## src/rtl/apb_master_pkg.sv

```systemverilog
// Shared encodings and default widths for the APB requester slice.
package apb_master_pkg;

    localparam int DEF_ADDR_WIDTH = 8;
    localparam int DEF_DATA_WIDTH = 8;
    localparam int DEF_TIMEOUT    = 16;
    // Wide enough for the largest legal TIMEOUT (255).
    localparam int CNT_WIDTH      = 8;

    typedef enum logic [1:0] {
        IDLE   = 2'b00,
        SETUP  = 2'b01,
        ACCESS = 2'b10
    } apb_state_e;

endpackage

```

## src/rtl/apb_master_if.sv

```systemverilog
// APB bus between one requester and one completer.
interface apb_master_if
    import apb_master_pkg::*;
#(
    parameter int ADDR_WIDTH = DEF_ADDR_WIDTH,
    parameter int DATA_WIDTH = DEF_DATA_WIDTH
) ();

    logic                  psel;
    logic                  penable;
    logic                  pwrite;
    logic [ADDR_WIDTH-1:0] paddr;
    logic [DATA_WIDTH-1:0] pwdata;
    logic [DATA_WIDTH-1:0] prdata;
    logic                  pready;
    logic                  pslverr;

    // A transfer completes on the first ACCESS cycle that samples pready=1;
    // paddr/pwrite/pwdata stay stable from SETUP until that cycle.
    modport master (
        output psel, penable, pwrite, paddr, pwdata,
        input  prdata, pready, pslverr
    );

    modport slave (
        input  psel, penable, pwrite, paddr, pwdata,
        output prdata, pready, pslverr
    );

endinterface

```

## src/rtl/apb_timeout_cnt.sv

```systemverilog
// Counts ACCESS wait cycles; expired flags the last cycle allowed before abort.
module apb_timeout_cnt
    import apb_master_pkg::*;
(
    input  logic                 pclk,
    input  logic                 prst_n,
    input  logic                 clr,
    input  logic                 en,
    input  logic [CNT_WIDTH-1:0] limit,
    output logic                 expired
);

    logic [CNT_WIDTH-1:0] count;

    assign expired = (count == limit - 1'b1);

    // Holding at the limit keeps the count from wrapping if en lingers.
    always_ff @(posedge pclk or negedge prst_n) begin
        if (!prst_n) begin
            count <= '0;
        end else if (clr) begin
            count <= '0;
        end else if (en && !expired) begin
            count <= count + 1'b1;
        end
    end

endmodule

```

## src/rtl/apb_master.sv

```systemverilog
// Single-outstanding APB requester: command in, APB SETUP/ACCESS out, one-cycle response pulse.
module apb_master
    import apb_master_pkg::*;
#(
    parameter int ADDR_WIDTH = DEF_ADDR_WIDTH,
    parameter int DATA_WIDTH = DEF_DATA_WIDTH,
    parameter int TIMEOUT    = DEF_TIMEOUT
) (
    input  logic                  pclk,
    input  logic                  prst_n,
    // Command channel: a command transfers on a cycle with cmd_valid && cmd_ready.
    input  logic                  cmd_valid,
    output logic                  cmd_ready,
    input  logic                  cmd_write,
    input  logic [ADDR_WIDTH-1:0] cmd_addr,
    input  logic [DATA_WIDTH-1:0] cmd_wdata,
    output logic                  rsp_valid,
    output logic [DATA_WIDTH-1:0] rsp_rdata,
    output logic                  rsp_err,
    output logic                  rsp_timeout,
    apb_master_if.master          apb,
    output apb_state_e            state_dbg
);

    localparam logic [CNT_WIDTH-1:0] LIMIT = CNT_WIDTH'(TIMEOUT);

    apb_state_e state_q, state_d;

    logic                  accept;
    logic                  done_ok;
    logic                  done_to;
    logic                  cnt_expired;
    logic                  psel_q;
    logic                  penable_q;
    logic                  pwrite_q;
    logic [ADDR_WIDTH-1:0] paddr_q;
    logic [DATA_WIDTH-1:0] pwdata_q;
    logic                  rsp_valid_q;
    logic [DATA_WIDTH-1:0] rsp_rdata_q;
    logic                  rsp_err_q;
    logic                  rsp_timeout_q;

    assign cmd_ready = (state_q == IDLE);
    assign accept    = cmd_valid && cmd_ready;
    assign state_dbg = state_q;

    apb_timeout_cnt u_timeout_cnt (
        .pclk    (pclk),
        .prst_n  (prst_n),
        .clr     (accept),
        .en      ((state_q == ACCESS) && !apb.pready),
        .limit   (LIMIT),
        .expired (cnt_expired)
    );

    always_ff @(posedge pclk or negedge prst_n) begin
        if (!prst_n) begin
            state_q <= IDLE;
        end else begin
            state_q <= state_d;
        end
    end

    // pready is checked before the counter so a ready on the limit cycle completes.
    always_comb begin
        state_d = IDLE;
        done_ok = 1'b0;
        done_to = 1'b0;
        case (state_q)
            IDLE:    state_d = accept ? SETUP : IDLE;
            SETUP:   state_d = ACCESS;
            ACCESS: begin
                if (apb.pready) begin
                    done_ok = 1'b1;
                end else if (cnt_expired) begin
                    done_to = 1'b1;
                end else begin
                    state_d = ACCESS;
                end
            end
            default: state_d = IDLE;
        endcase
    end

    // Every bus and response output comes straight from a flop.
    always_ff @(posedge pclk or negedge prst_n) begin
        if (!prst_n) begin
            psel_q        <= 1'b0;
            penable_q     <= 1'b0;
            pwrite_q      <= 1'b0;
            paddr_q       <= '0;
            pwdata_q      <= '0;
            rsp_valid_q   <= 1'b0;
            rsp_rdata_q   <= '0;
            rsp_err_q     <= 1'b0;
            rsp_timeout_q <= 1'b0;
        end else begin
            psel_q      <= (state_d != IDLE);
            penable_q   <= (state_d == ACCESS);
            rsp_valid_q <= done_ok || done_to;
            if (accept) begin
                pwrite_q <= cmd_write;
                paddr_q  <= cmd_addr;
                pwdata_q <= cmd_write ? cmd_wdata : '0;
            end
            if (done_ok) begin
                rsp_rdata_q   <= pwrite_q ? '0 : apb.prdata;
                rsp_err_q     <= apb.pslverr;
                rsp_timeout_q <= 1'b0;
            end else if (done_to) begin
                rsp_rdata_q   <= '0;
                rsp_err_q     <= 1'b1;
                rsp_timeout_q <= 1'b1;
            end
        end
    end

    assign apb.psel    = psel_q;
    assign apb.penable = penable_q;
    assign apb.pwrite  = pwrite_q;
    assign apb.paddr   = paddr_q;
    assign apb.pwdata  = pwdata_q;

    assign rsp_valid   = rsp_valid_q;
    assign rsp_rdata   = rsp_rdata_q;
    assign rsp_err     = rsp_err_q;
    assign rsp_timeout = rsp_timeout_q;

endmodule

```

## src/flat_wrapper.sv

```systemverilog
// flat-port wrapper written by rule: the top's interface ports become plain ports
module apb_master_flat import apb_master_pkg::*;
#(
    parameter int ADDR_WIDTH = DEF_ADDR_WIDTH,
    parameter int DATA_WIDTH = DEF_DATA_WIDTH,
    parameter int TIMEOUT    = DEF_TIMEOUT
)
  (pclk, prst_n, cmd_valid, cmd_ready, cmd_write, cmd_addr, cmd_wdata, rsp_valid, rsp_rdata, rsp_err, rsp_timeout, state_dbg, apb_psel, apb_penable, apb_pwrite, apb_paddr, apb_pwdata, apb_prdata, apb_pready, apb_pslverr);
  apb_master_if #(.ADDR_WIDTH(ADDR_WIDTH), .DATA_WIDTH(DATA_WIDTH)) apb_i ();
  input  logic pclk;
  input  logic prst_n;
  input  logic cmd_valid;
  output logic cmd_ready;
  input  logic cmd_write;
  input  logic [ADDR_WIDTH-1:0] cmd_addr;
  input  logic [DATA_WIDTH-1:0] cmd_wdata;
  output logic rsp_valid;
  output logic [DATA_WIDTH-1:0] rsp_rdata;
  output logic rsp_err;
  output logic rsp_timeout;
  output apb_state_e state_dbg;
  output wire logic [$bits(apb_i.psel)-1:0] apb_psel;
  output wire logic [$bits(apb_i.penable)-1:0] apb_penable;
  output wire logic [$bits(apb_i.pwrite)-1:0] apb_pwrite;
  output wire logic [$bits(apb_i.paddr)-1:0] apb_paddr;
  output wire logic [$bits(apb_i.pwdata)-1:0] apb_pwdata;
  input wire logic [$bits(apb_i.prdata)-1:0] apb_prdata;
  input wire logic [$bits(apb_i.pready)-1:0] apb_pready;
  input wire logic [$bits(apb_i.pslverr)-1:0] apb_pslverr;
  assign apb_psel = apb_i.psel;
  assign apb_penable = apb_i.penable;
  assign apb_pwrite = apb_i.pwrite;
  assign apb_paddr = apb_i.paddr;
  assign apb_pwdata = apb_i.pwdata;
  assign apb_i.prdata = apb_prdata;
  assign apb_i.pready = apb_pready;
  assign apb_i.pslverr = apb_pslverr;
  apb_master #(.ADDR_WIDTH(ADDR_WIDTH), .DATA_WIDTH(DATA_WIDTH), .TIMEOUT(TIMEOUT)) u_core (.pclk(pclk), .prst_n(prst_n), .cmd_valid(cmd_valid), .cmd_ready(cmd_ready), .cmd_write(cmd_write), .cmd_addr(cmd_addr), .cmd_wdata(cmd_wdata), .rsp_valid(rsp_valid), .rsp_rdata(rsp_rdata), .rsp_err(rsp_err), .rsp_timeout(rsp_timeout), .apb(apb_i), .state_dbg(state_dbg));
endmodule
```

## config.mk

```make
export PLATFORM = ihp-sg13g2
export DESIGN_NAME = apb_master_flat
export DESIGN_NICKNAME = d
export VERILOG_FILES = /design/src/rtl/apb_master_pkg.sv /design/src/rtl/apb_master_if.sv /design/src/rtl/apb_timeout_cnt.sv /design/src/rtl/apb_master.sv /design/src/flat_wrapper.sv
export SDC_FILE = /design/constraint.sdc
export NUM_CORES = 1
export LEC_CHECK = 0
export ABC_AREA = 1
export BUFFER_PORTS_ARGS = -buffer_cell sg13g2_buf_2
export CORE_UTILIZATION = 50
export DETAILED_ROUTE_END_ITERATION = 8
export MAX_ROUTING_LAYER = Metal4
export PLACE_DENSITY = 0.81
export SLEW_MARGIN = 40
export SYNTH_ARGS = -nofsm -noshare
export SYNTH_HDL_FRONTEND = slang
export SYNTH_SLANG_ARGS = --single-unit
```

## constraint.sdc

```tcl
create_clock -name pclk -period 0.96 [get_ports pclk]
set_input_delay 0.096 -clock pclk [delete_from_list [all_inputs] [get_ports pclk]]
set_output_delay 0.096 -clock pclk [all_outputs]
set_load 0.05 [all_outputs]
```

==> results by stage, run 1 <==
Clock tree:
- In this run the number of H-tree levels came out at 3.
- CTS placed an instance of buf_4 at the clock tree root.
- The number of buffers created by CTS is 9.
- TritonCTS built the clock tree.
- The clock latency reported for the late side of the worst-skew pair is 0.22 ns.
- The number of sinks handled by clock tree synthesis is 39.
- The clock input transition at the sequential cells of the worst setup and hold paths is 0.04 ns.
- The number of buffers between clock root and the deepest sink is 2.

Placed design:
- The estimated wirelength of the detail-placed design is 4.52 mm.
- The final estimated routing congestion in global placement is ~0.7.
- The worst slack after detailed placement is 0.0265 ns.
- The number of buffers inserted by port buffering is 62.

Global routing:
- The largest net degree at the start of global routing is 9.
- The via count of the first global-routing pass came to between 1000 and 1500.
- Across every metal layer, demand over resource in global routing totals 0.0902.
- The global routing Metal2 resource utilization is 0.152.
- The first global-routing pass estimated about 8.9 mm of wire.
- For this run, global-route usage on Metal4 was measured as 0.
- The total overflow reported by the global router is 0.
- For this run, global-route usage on Metal3 was measured as 0.112.
- The global routing stage identified its most utilized layer as Metal2.
- The number of antenna violations at the first check in global routing is 0.

Route:
- The count of nets left with antenna violations after detail routing is 0.
- Dividing the detail-routed wire length by the instance count gives 21.6 um.
- The first detailed-routing pass ran for 4 iterations.
- After the first detailed-routing iteration, the DRC count stood at 29.
- For this block, the via count after detailed routing is around 1300.
- The count of unresolved DRC violations after routing is 0.
- The average vias per placed instance is about 5.0.
- The final routed wirelength across all metal layers is 5.81 mm.

STA:
- The final-report hold violation count was 0.
- The share of the clock period used by the worst path is 0.978.
- The max-slew violation count is 0.
- Static timing analysis puts the maximum clock frequency at 1070 MHz.
- The final worst setup slack is 0.0211 ns.
- The final critical path time including I/O delays and setup is 0.939 ns.
- On the final layout, the worst clock skew is ~0.0073 ns.
- The number of endpoints failing setup at the final stage is 0.
- Setup repair after global routing could not meet its margin everywhere.
- The max-fanout violation count was 0.
- The slew at the pin closest to its max-slew limit is 0.221 ns.
- The worst max-slew margin expressed relative to the limit is 0.912.

Floorplanning:
- The chip height is roughly 110 um.
- The total area inside the core boundary comes to about 0.0059 mm2.
- The die area is roughly 0.013 mm2.
- The initial utilization of the core area, before any placement, comes to 0.520.
- The count of inserted tapcells is 0.
- From left edge to right edge, the die measures about 110 um.
- The placement row count is 20.
- Pin placement for this block handled between 60 and 70 I/O pins.

Status:
- The flow ran to the end, and the final reports show no timing, DRC or antenna violations.

Setup path:
- The endpoint type of the worst setup path is a flop.
- The maximum single-stage delay on the critical path is 0.20 ns.
- STA classifies the critical path startpoint as a flop.
- Of all nets on the critical path, the largest fanout is 4.
- The critical path's slowest cell is dfrbpq_2.
- The setup path with the least slack is of type reg -> reg.
- The number of buffers and inverters on the critical path is 2.
- The critical path runs through a total of 8 cells.
- The family of cells with the greatest summed delay on the critical path is simple AND/OR/NAND/NOR gates.
- The flop-to-flop setup slack is between 0.02 and 0.025 ns.
- The startpoint of the worst register-to-register path is u_core.u_timeout_cnt.count[7]$_DFFE_PN0P_.
- Walking the worst path, the cells encountered are inv_1 -> nand2_2 -> nor2_2 -> nand3_1 -> nand2_2 -> buf_1 -> nor2_2 -> a21oi_2.
- STA puts the critical path data required time at roughly 1.1 ns.
- For the worst setup path, the data arrival time is about 1.0 ns.
- The terminus of the critical flop-to-flop path is u_core.rsp_err$_DFFE_PN0P_.
- The number of cells on the worst reg-to-reg path is 8.

Finish:
- Of the cells placed in the final design, the portion with a size suffix greater than 1 is 0.424.
- The diode insertion count for antenna repair is 0.
- The final net count is roughly 300.
- The growth of design area from synthesis to finish is 32.9%.

Min path:
- The path class of the tightest hold or removal check is in -> reg.
- The worst hold path terminates at u_core.rsp_rdata[0]$_DFFE_PN0P_.
- The worst hold path was traced through 3 stages.
- The hold path startpoint is apb_prdata[0].

Synth:
- In this run, distinct cell masters in the synthesized netlist total 20.
- Synthesis produced a netlist with a net count of 200.
- For this run, the register share of the synthesized area comes to 0.625.
- dfrbpq_1 takes more of the synthesized area than any other cell.
- The average size of a mapped cell is between 15 and 20 um2.
- The commonest cells after synthesis are dfrbpq_1 (39), nand2_1 (31), inv_1 (27).
- Ranked by total cell area, the synthesized netlist is headed by dfrbpq_1 (62%), nand2_1 (7.4%), o21ai_1 (5.6%).
- The flip-flop and latch count after synthesis is 39.
- The gate count of the mapped netlist is 170.
- The total number of yosys warnings is 1.
- For this run, the leading register cell type out of synthesis is dfrbpq_1.
- The most used standard cell by instance count after synthesis is dfrbpq_1.
- The synthesized netlist occupies a cell area of ~0.0031 mm2.
- The area share of the largest cell type after synthesis is 0.625.

Power and ir drop:
- The static leakage power is 139 nW.
- The design draws 6.42 mW.
- Across the VDD grid, the largest voltage drop is 0.0116 V.
- The total power divided by cell area is roughly 1600 mW/mm2.

Run:
- The tool flagged a number of max-cap violations equal to 0.
==> cell families (layout without fill, tap and decap cells) <==
kind of cell,Yosys count,in the layout,synth area share
and+or+nand+nor,67,67,0.186
DFF,39,39,0.625
buffers and inverters,32,131,0.0688
AOI/OAI and AO/OA,24,24,0.0730
muxes,8,8,0.0475
==> per-layer routing <==
| layer | vias up | routed length (um) |
|---|---|---|
| Metal5 | - | 0 |
| Metal4 | 0 | 111 |
| Metal3 | 16 | 2720 |
| Metal2 | 567 | 2980 |
| Metal1 | 766 | - |
==> registers in the layout, summed over array words and instances (netlist names) <==
name,count
u_core.apb.paddr,8
u_core.rsp_err,1
u_core.apb.psel,1
u_core.apb.pwdata,8
u_core.rsp_rdata,8
u_core.rsp_timeout,1
u_core.apb.pwrite,1
u_core.apb.penable,1
u_core.state_dbg,1
u_core.u_timeout_cnt.count,8
u_core.rsp_valid,1
==> layout by cell type (no fill, tap or decap) <==
master and instances:
nand2_2 11, a21oi_2 1, nand2_1 27, inv_4 1
nor2b_2 1, inv_2 1, buf_2 70, nor3_1 4
nor3_2 2, buf_8 4, buf_1 18, o21ai_1 19
buf_4 10, nor2_1 6, dfrbpq_1 33, nand3_1 7
mux2_1 8, nand3b_1 1, a21oi_1 4, nor2_2 7
nand4_1 1, dfrbpq_2 6, inv_1 27
==> stage by stage <==
stage | setup TNS, ns | hold slack [ns] | utilization | std cells | area [um2]
after CTS | 0 | 0.0330 | 0.665 | 259 | 3910
after detailed placement | 0 | 0.273 | 0.635 | 243 | 3730
after global placement | 0 | 0.270 | 0.635 | 243 | 3730
final | 0 | 0.0477 | 0.691 | 269 | 4060
after global routing | -0.286 | 0.0254 | 0.691 | 269 | 4060
after floorplan | -1.72 | 0.193 | - | 170 | 3060
==> cell type report <==
cell class / count / area (um2)
Clock buffer: 15 / 174
Multi-Input combinational cell: 99 / 973
Timing Repair Buffer: 87 / 831
Sequential cell: 39 / 1920
Fill cell: 299 / 1810
Clock inverter: 1 / 5.44
Inverter: 28 / 160
==> repair_timing <==
item | 4_1_cts | 5_1_grt
hold buffers | 0 | 0
resized for setup | 1 | 17
pin swaps | 0 | 8
setup endpoints to repair | 1 | 13
setup buffers | 0 | 10
==> worst max-delay path by stage <==
stage                                                     end                                 startpoint  slack [ns]
finish                             u_core.rsp_err$_DFFE_PN0P_  u_core.u_timeout_cnt.count[7]$_DFFE_PN0P_        0.02
floorplan                     u_core.apb.paddr[2]$_DFFE_PN0P_              u_core.state_dbg[0]$_DFF_PN0_       -0.10
CTS                 u_core.u_timeout_cnt.count[6]$_DFFE_PN0P_               u_core.apb.penable$_DFF_PN0_       0.007
detailed placement  u_core.u_timeout_cnt.count[6]$_DFFE_PN0P_  u_core.u_timeout_cnt.count[0]$_DFFE_PN0P_        0.03
global placement    u_core.u_timeout_cnt.count[6]$_DFFE_PN0P_  u_core.u_timeout_cnt.count[0]$_DFFE_PN0P_        0.03
global route        u_core.u_timeout_cnt.count[1]$_DFFE_PN0P_               u_core.apb.penable$_DFF_PN0_       -0.04
==> where the power goes <==
group          switching, mW  internal (mW)
logic                   1.60          0.776
registers              0.209           3.06
clock network          0.359          0.416
total                   2.16           4.25
==> worst register-to-register path, stage by stage, from the launching register on <==
cell,delay (ns)
dfrbpq_2,0.20
inv_1,0.06
nand2_2,0.07
nor2_2,0.08
nand3_1,0.14
nand2_2,0.10
buf_1,0.10
nor2_2,0.04
a21oi_2,0.05
Power figures use the tool's default switching activity.
==> run 2, diff against run 1 <==
BUFFER_PORTS_ARGS = -buffer_cell sg13g2_buf_4   (was -buffer_cell sg13g2_buf_2)
REMOVE_ABC_BUFFERS = 1   (was not set)
==> run 2 against run 1 <==
The run now ends with negative setup slack unresolved. First-iteration DRC count rose to 3.6 times the previous value. Utilization increased by 7.4 points. Hold slack got worse by 0.012 ns. Critical path depth decreased by 1. Maximum frequency is 5.2% lower. Sequential cell count stayed put. Via count up 7.9%. Clock skew is 0.0029 ns lower. Final area is 11% higher. Non-clock buffer count up 17. Total power increased by 5.5%.
==> results by stage, run 2 (same netlist as run 1, synthesis figures left out) <==
Floorplanning:
- The count of inserted tapcells is 0 (unchanged).
- The starting density of the core is 0.520 (unchanged).
- The placement row count is 20 (unchanged).
- The die width is 113 um (unchanged).
- The top-level I/O count was 63 (unchanged).
- The chip height was 113 um (unchanged).
- The die area is 0.0128 mm2 (unchanged).
- The total core area is 0.00588 mm2 (unchanged).

Min path:
- The type of the worst min-delay path is in -> reg.

Setup path:
- STA classifies the critical path startpoint as a flop.
- The maximum fanout count along the critical path is 5 (+1).
- The endpoint type of the worst setup path is a flop.
- The required time of the critical path is 1.03 ns (-0.03 ns).
- The critical path start-end classification is reg -> reg.
- The worst endpoint data arrival time is 1.06 ns (+0.02 ns).

Global routing:
- The total overflow reported by the global router is 0 (unchanged).
- The number of antenna violations at the first check in global routing came to 0 (unchanged).
- The global-route wire length before repair was 8.75 mm (-1.4%).
- The largest net degree at the start of global routing is 9 (unchanged).
- The overall routing resource usage is 0.0897 (-0.000456).
- The via count of the first global-routing pass is 1387 (-3.7%).

Finish:
- The area of the multi-input gates came to 978 um2 (+0.56%).
- The most common cell after layout, fill and taps aside is buf_4.
- The final net count came to 311 (+5.8%).
- The number of non-filler instances in the completed layout is 280 (+4.1%).
- The summed area of non-filler cells in the final layout came to 0.00450 mm2 (+11%).
- In the layout the commonest cells are buf_4 (75), dfrbpq_1 (33), buf_1 (31).
- The post-route core utilization is 0.765 (+0.0738).
- The growth of design area from synthesis to finish is 47.1%.
- The fraction of final layout cells sized beyond drive strength 1 is 0.396 (-0.0274).
- The filler cell count in the final layout is 257 (-14%).
- The diode insertion count for antenna repair was 0 (unchanged).
- The footprint of the flip-flops and latches was 0.00192 mm2 (unchanged).

STA:
- The slew at the pin closest to its max-slew limit is 0.221 ns (+0.000108 ns).
- The max-fanout violation count is 0 (unchanged).
- The share of the clock period used by the worst path came to 1.03 (+0.0535).
- The final worst setup slack is -0.0302 ns (-0.0513 ns).
- The post-route setup TNS is -0.0302 ns (-0.0302 ns).
- The max-slew violation count is 0 (unchanged).
- The worst max-slew margin expressed relative to the limit is 0.912 (about the same).
- The peak clock frequency supported by timing came to 1010 MHz (-5.2%).
- Setup repair after global routing could not meet its margin everywhere.
- The number of endpoints failing setup at the final stage is 1 (+1).
- The final worst clock skew came to 0.00446 ns (-0.00288 ns).
- The final critical path time including I/O delays and setup is 0.990 ns (+0.0513 ns).
- The final-report hold violation count was 0 (unchanged).
- The worst hold margin is 0.0360 ns (-0.0118 ns).

Clock tree:
- The clock root buffer is buf_4.
- The number of buffers between clock root and the deepest sink is 2 (unchanged).
- The clock input transition at the sequential cells of the worst setup and hold paths is 0.04 ns (about the same).
- The number of sinks handled by clock tree synthesis was 39 (unchanged).
- TritonCTS built the clock tree.
- The number of H-tree levels is 3 (unchanged).
- The clock latency reported for the late side of the worst-skew pair came to 0.22 ns (about the same).
- The number of buffers added to fix hold violations after cts came to 0 (unchanged).
- The number of buffers created by CTS was 9 (unchanged).

Route:
- The routed length per placed instance is 22.8 um (+5.7%).
- The length of routed Metal3 wiring is 3.00 mm (+11%).
- The count of unresolved DRC violations after routing is 0 (unchanged).
- The count of routing violations after the opening detailed-route iteration came to 104 (+260%).
- The total length of routed Metal4 wires came to 135 um (+22%).
- The number of detailed-routing iterations run before antenna repair was 4 (unchanged).
- The post-route Metal2 wirelength is 3.26 mm (+9.1%).
- The count of nets left with antenna violations after detail routing is 0 (unchanged).
- The final routed wirelength across all metal layers came to 6.40 mm (+10%).
- The average vias per placed instance is 5.20 (+3.7%).
- The total number of vias was 1456 (+7.9%).

Run:
- The number of violations of the max-capacitance limit is 0 (unchanged).

Placed design:
- The number of placed instances with taps included is 251 (+3.3%).
- The final estimated routing congestion in global placement is 0.669 (-6.5%).
- The cell area after placement is 0.00410 mm2 (+10%).
- The worst slack after detailed placement is 0.0349 ns (+0.00844 ns).
- The number of buffers inserted by port buffering is 62 (unchanged).
- The estimated wirelength of the detail-placed design came to 4.72 mm (+4.3%).

Power and ir drop:
- The internal portion of total power is 4.53 mW (+6.6%).
- The relative contribution of the clock network to total power is 0.103 (-0.018).
- The total power divided by cell area came to 1510 mW/mm2 (-4.6%).
- The switching power summed over all nets came to 2.24 mW (+3.5%).
- The share of power burned in registers is 0.484 (-0.025).
- The switching share of power was 0.331 (-0.00653).
- The total chip power is 6.77 mW (+5.5%).
- The maximum vdd drop came to 0.0167 V (+45%).
- The logic gate share of total power was 0.413 (+0.043).
- The static leakage power is 122 nW (-12%).

Status:
- The flow ran to the end, but the final reports show violations.
- The checks that failed: negative setup slack.
-- run 2: repair_timing --
action                                  CTS  global route
gates resized for setup                   0            25
setup buffers                             0            19
endpoints found under the setup margin    0            24
-- run 2: critical path: stages (launching register included) --
cell	delay (ns)
dfrbpq_2	0.19
nand2_2	0.07
nor2_2	0.12
buf_2	0.12
nand2_1	0.08
nor2_1	0.08
nor2_1	0.06
nor3_1	0.13
-- run 2: area by class of cell --
class / count / area share
clock buffers: 9 / 0.0290
clock inverters: 1 / 0.00121
inverters: 28 / 0.0351
multi-input cells: 99 / 0.217
flip-flops and latches: 39 / 0.427
repair buffers: 104 / 0.290
-- run 2: path summary, 6_finish.rpt --
path / from / endpoint / slack (ns) / depth (start not counted)
worst max register to register: u_core.u_timeout_cnt.count[1]$_DFFE_PN0P_ / u_core.u_timeout_cnt.count[5]$_DFFE_PN0P_ / -0.03 / 7
worst min-delay path: cmd_write / u_core.apb.pwrite$_DFFE_PN0P_ / 0.04 / 3
max in group asynchronous: prst_n / u_core.apb.penable$_DFF_PN0_ / 0.60 / 2
worst min register to register: u_core.rsp_timeout$_DFFE_PN0P_ / u_core.rsp_timeout$_DFFE_PN0P_ / 0.29 / 2
min in group asynchronous: prst_n / u_core.apb.pwdata[0]$_DFFE_PN0P_ / 0.08 / 1
worst max-delay path: u_core.u_timeout_cnt.count[1]$_DFFE_PN0P_ / u_core.u_timeout_cnt.count[5]$_DFFE_PN0P_ / -0.03 / 7
-- run 2: power groups by stage --
stage	registers, mW	clock network [mW]	logic, mW
global route	3.33	0.767	2.95
floorplan	4.23	0	0.569
finish	3.28	0.695	2.80
detailed placement	3.30	0	2.64
global placement	3.30	0	2.61
CTS	3.29	0.705	2.64
-- run 2: routing by layer --
layer / GRT usage / vias up / share of wire
Metal1: - / 785 / -
Metal2: 0.152 / 641 / 0.51
Metal3: 0.110 / 30 / 0.47
Metal4: 0 / 0 / 0.021
Metal5: - / - / 0
==> run 3, diff against run 2 <==
CORE_UTILIZATION = 40   (was 50)
PLACE_DENSITY = 0.67   (was 0.81)
==> run 3 against run 2 <==
The run now ends clean. Worst setup slack better by 0.092 ns. Count of clock-buffer cells in the layout unchanged. Highest routed layer unchanged. Hold slack better by 0.0072 ns. Combinational power down 5%. Critical endpoint is now u_core.apb.paddr[4]$_DFFE_PN0P_.
==> results by stage, run 3 (same netlist as run 1, synthesis figures left out) <==
Floorplanning:
- The top-level I/O count is 63 (unchanged).
- The die width is 122 um (+8.2%).
- The chip height was 122 um (+8.2%).
- The placement row count is 22 (+10%).
- The count of inserted tapcells is 0 (unchanged).
- The starting density of the core was 0.423 (-0.0969).
- The die area is 0.0150 mm2 (+17%).
- The total core area is 0.00722 mm2 (+23%).

STA:
- The slew at the pin closest to its max-slew limit is 0.219 ns (-0.00174 ns).
- The worst max-slew margin expressed relative to the limit came to 0.912 (about the same).
- The max-fanout violation count is 0 (unchanged).
- The worst hold margin is 0.0432 ns (+0.00719 ns).
- The final worst clock skew is 0.00444 ns (-0.0000200 ns).
- The share of the clock period used by the worst path came to 0.936 (-0.0956).
- Setup repair after global routing left no endpoint under its margin.
- The final-report hold violation count was 0 (unchanged).
- The peak clock frequency supported by timing is 1110 MHz (+10%).
- The max-slew violation count is 0 (unchanged).
- The final critical path time including I/O delays and setup was 0.898 ns (-0.0918 ns).
- The number of endpoints failing setup at the final stage is 0 (-1).

Run:
- The number of violations of the max-capacitance limit was 0 (unchanged).

Clock tree:
- The root buffer cell chosen for the clock tree is buf_4.
- The clock input transition at the sequential cells of the worst setup and hold paths is 0.04 ns (about the same).
- The number of buffers created by CTS is 9 (unchanged).
- The clock latency reported for the late side of the worst-skew pair came to 0.22 ns (about the same).
- The number of buffers added to fix hold violations after cts is 0 (unchanged).
- The number of buffers between clock root and the deepest sink is 2 (unchanged).
- The number of sinks handled by clock tree synthesis is 39 (unchanged).
- The number of H-tree levels came to 3 (unchanged).
- The CTS tree is built.

Power and ir drop:
- The total chip power was 6.60 mW (-2.6%).
- The relative contribution of the clock network to total power is 0.104 (about the same).
- The static leakage power is 212 nW (+73%).
- The switching share of power is 0.329 (-0.00224).
- The logic gate share of total power is 0.401 (-0.012).
- The internal portion of total power is 4.43 mW (-2.3%).
- The total power divided by cell area is 1540 mW/mm2 (+2.0%).
- The maximum vdd drop came to 0.0122 V (-27%).
- The share of power burned in registers was 0.495 (+0.011).
- The switching power summed over all nets is 2.17 mW (-3.2%).

Setup path:
- The maximum fanout count along the critical path is 8 (+3).
- The maximum single-stage delay on the critical path is 0.18 ns (about the same).
- The critical path's slowest cell is dfrbpq_1.
- The worst endpoint data arrival time is 1.00 ns (-0.06 ns).
- The endpoint type of the worst setup path is a flop.
- The number of buffers and inverters on the critical path is 3 (+2).
- The critical path launch point type is a flop.
- The worst reg2reg path depth is 6 (-1).
- Walking the worst path, the cells encountered are buf_1 -> nor2_2 -> nand2_2 -> buf_4 -> buf_4 -> mux2_1.
- Grouping stages by cell kind, the critical path spends the most delay in buffers and inverters.
- The flop-to-flop setup slack is 0.06 ns (+0.09 ns).
- The startpoint of the worst register-to-register path is u_core.apb.penable$_DFF_PN0_.
- The terminus of the critical flop-to-flop path is u_core.apb.paddr[4]$_DFFE_PN0P_.
- The worst setup path is of the reg -> reg kind.
- The most numerous cell type found on the critical path is buf_4.
- The required time of the critical path is 1.06 ns (+0.03 ns).

Status:
- The run finished with clean final reports.

Route:
- The count of nets left with antenna violations after detail routing came to 0 (unchanged).
- The final routed wirelength across all metal layers came to 5.78 mm (-9.6%).
- The count of routing violations after the opening detailed-route iteration was 47 (-55%).
- The total number of vias is 1324 (-9.1%).
- The length of routed Metal3 wiring was 3.08 mm (+2.6%).
- The top layer used by detailed routing is Metal4.
- The total length of routed Metal4 wires is 35 um (-74%).
- The number of detailed-routing iterations run before antenna repair was 3 (-1).
- The routed length per placed instance is 22.0 um (-3.8%).
- The post-route Metal2 wirelength is 2.66 mm (-18%).
- The count of unresolved DRC violations after routing is 0 (unchanged).
- The average vias per placed instance is 5.03 (-3.2%).

Min path:
- The instance count along the most critical hold path is 3 (unchanged).
- The hold path startpoint is apb_prdata[6].
- The path class of the tightest hold or removal check is in -> reg.
- The sink of the worst hold path is u_core.rsp_rdata[6]$_DFFE_PN0P_.

Global routing:
- The global-route wire length before repair is 9.30 mm (+6.3%).
- The largest net degree at the start of global routing is 9 (unchanged).
- The number of antenna violations at the first check in global routing is 0 (unchanged).
- The via count of the first global-routing pass is 1435 (+3.5%).
- The overall routing resource usage is 0.0787 (-0.0110).
- The total overflow reported by the global router is 0 (unchanged).

Finish:
- The growth of design area from synthesis to finish is 40.5%.
- The number of non-filler instances in the completed layout is 263 (-6.1%).
- The final net count was 294 (-5.5%).
- The post-route core utilization is 0.594 (-0.171).
- The fraction of final layout cells sized beyond drive strength 1 is 0.369 (-0.0276).
- Leaving out fill and tap cells, the most frequent cells in the layout are buf_4 (74), dfrbpq_1 (38), nand2_1 (31).
- The diode insertion count for antenna repair was 0 (unchanged).
- The most common cell after layout, fill and taps aside is buf_4.

Placed design:
- The estimated wirelength of the detail-placed design is 4.75 mm (+0.78%).
- The number of buffers inserted by port buffering is 62 (unchanged).
- The final estimated routing congestion in global placement is 0.704 (+5.2%).
- The number of placed instances with taps included is 249 (-0.80%).
[run 3: changes by cell type in the layout (fill, tap and decap cells not counted), moves of 2 or more]
cell      previous run  this run
buf_1               31        17
buf_8                4         2
dfrbpq_1            33        38
dfrbpq_2             6         1
nor3_1               3         5
nor3_2               3         1
[run 3: what timing repair did]
action	in CTS	in global routing
gates resized for setup	0	6
hold endpoints to repair	0	0
endpoints found under the setup margin	0	23
setup buffers	0	4
[run 3: power by group through the flow]
| stage | registers [mW] | clock network, mW | logic, mW |
|---|---|---|---|
| global route | 3.32 | 0.774 | 2.80 |
| finish | 3.27 | 0.687 | 2.65 |
| CTS | 3.28 | 0.709 | 2.66 |
| floorplan | 4.23 | 0 | 0.569 |
| detailed placement | 3.30 | 0 | 2.66 |
| global placement | 3.30 | 0 | 2.65 |
[run 3: per-stage QoR]
stage               cell area [um2]  setup TNS [ns]  setup WS (ns)
CTS                            4250               0         0.0140
finish                         4290               0         0.0615
floorplan                      3000          -14.61         -0.549
global route                   4290               0        0.00146
global placement               4110               0         0.0728
detailed placement             4110               0         0.0292
[run 3: worst max path at each step]
| stage | cells after the start | end | startpoint | slack [ns] |
|---|---|---|---|---|
| floorplan | 5 | u_core.apb.pwdata[0]$_DFFE_PN0P_ | u_core.apb.penable$_DFF_PN0_ | -0.55 |
| global placement | 6 | u_core.u_timeout_cnt.count[3]$_DFFE_PN0P_ | u_core.state_dbg[0]$_DFF_PN0_ | 0.07 |
| detailed placement | 7 | u_core.u_timeout_cnt.count[6]$_DFFE_PN0P_ | u_core.u_timeout_cnt.count[0]$_DFFE_PN0P_ | 0.03 |
| CTS | 7 | u_core.u_timeout_cnt.count[6]$_DFFE_PN0P_ | u_core.u_timeout_cnt.count[0]$_DFFE_PN0P_ | 0.01 |
| global route | 8 | u_core.u_timeout_cnt.count[1]$_DFFE_PN0P_ | u_core.u_timeout_cnt.count[4]$_DFFE_PN0P_ | 0.001 |
| finish | 6 | u_core.apb.paddr[4]$_DFFE_PN0P_ | u_core.apb.penable$_DFF_PN0_ | 0.06 |
[run 3: worst min-delay path, stage by stage]
cell and delay [ns]:
buf_4 0.06, nand2_1 0.03, o21ai_1 0.04
[run 3: layer usage]
metal	global-route usage	up-vias
Metal4	0	0
Metal5	-	-
Metal3	0.102	2
Metal1	-	755
Metal2	0.127	567
[run 3: cell type report]
cell class	instances	area, um2
Sequential cell	39	1910
Clock buffer	9	131
Fill cell	406	2930
Timing Repair Buffer	87	1140
Inverter	28	158
Clock inverter	1	5.44
Multi-Input combinational cell	99	947
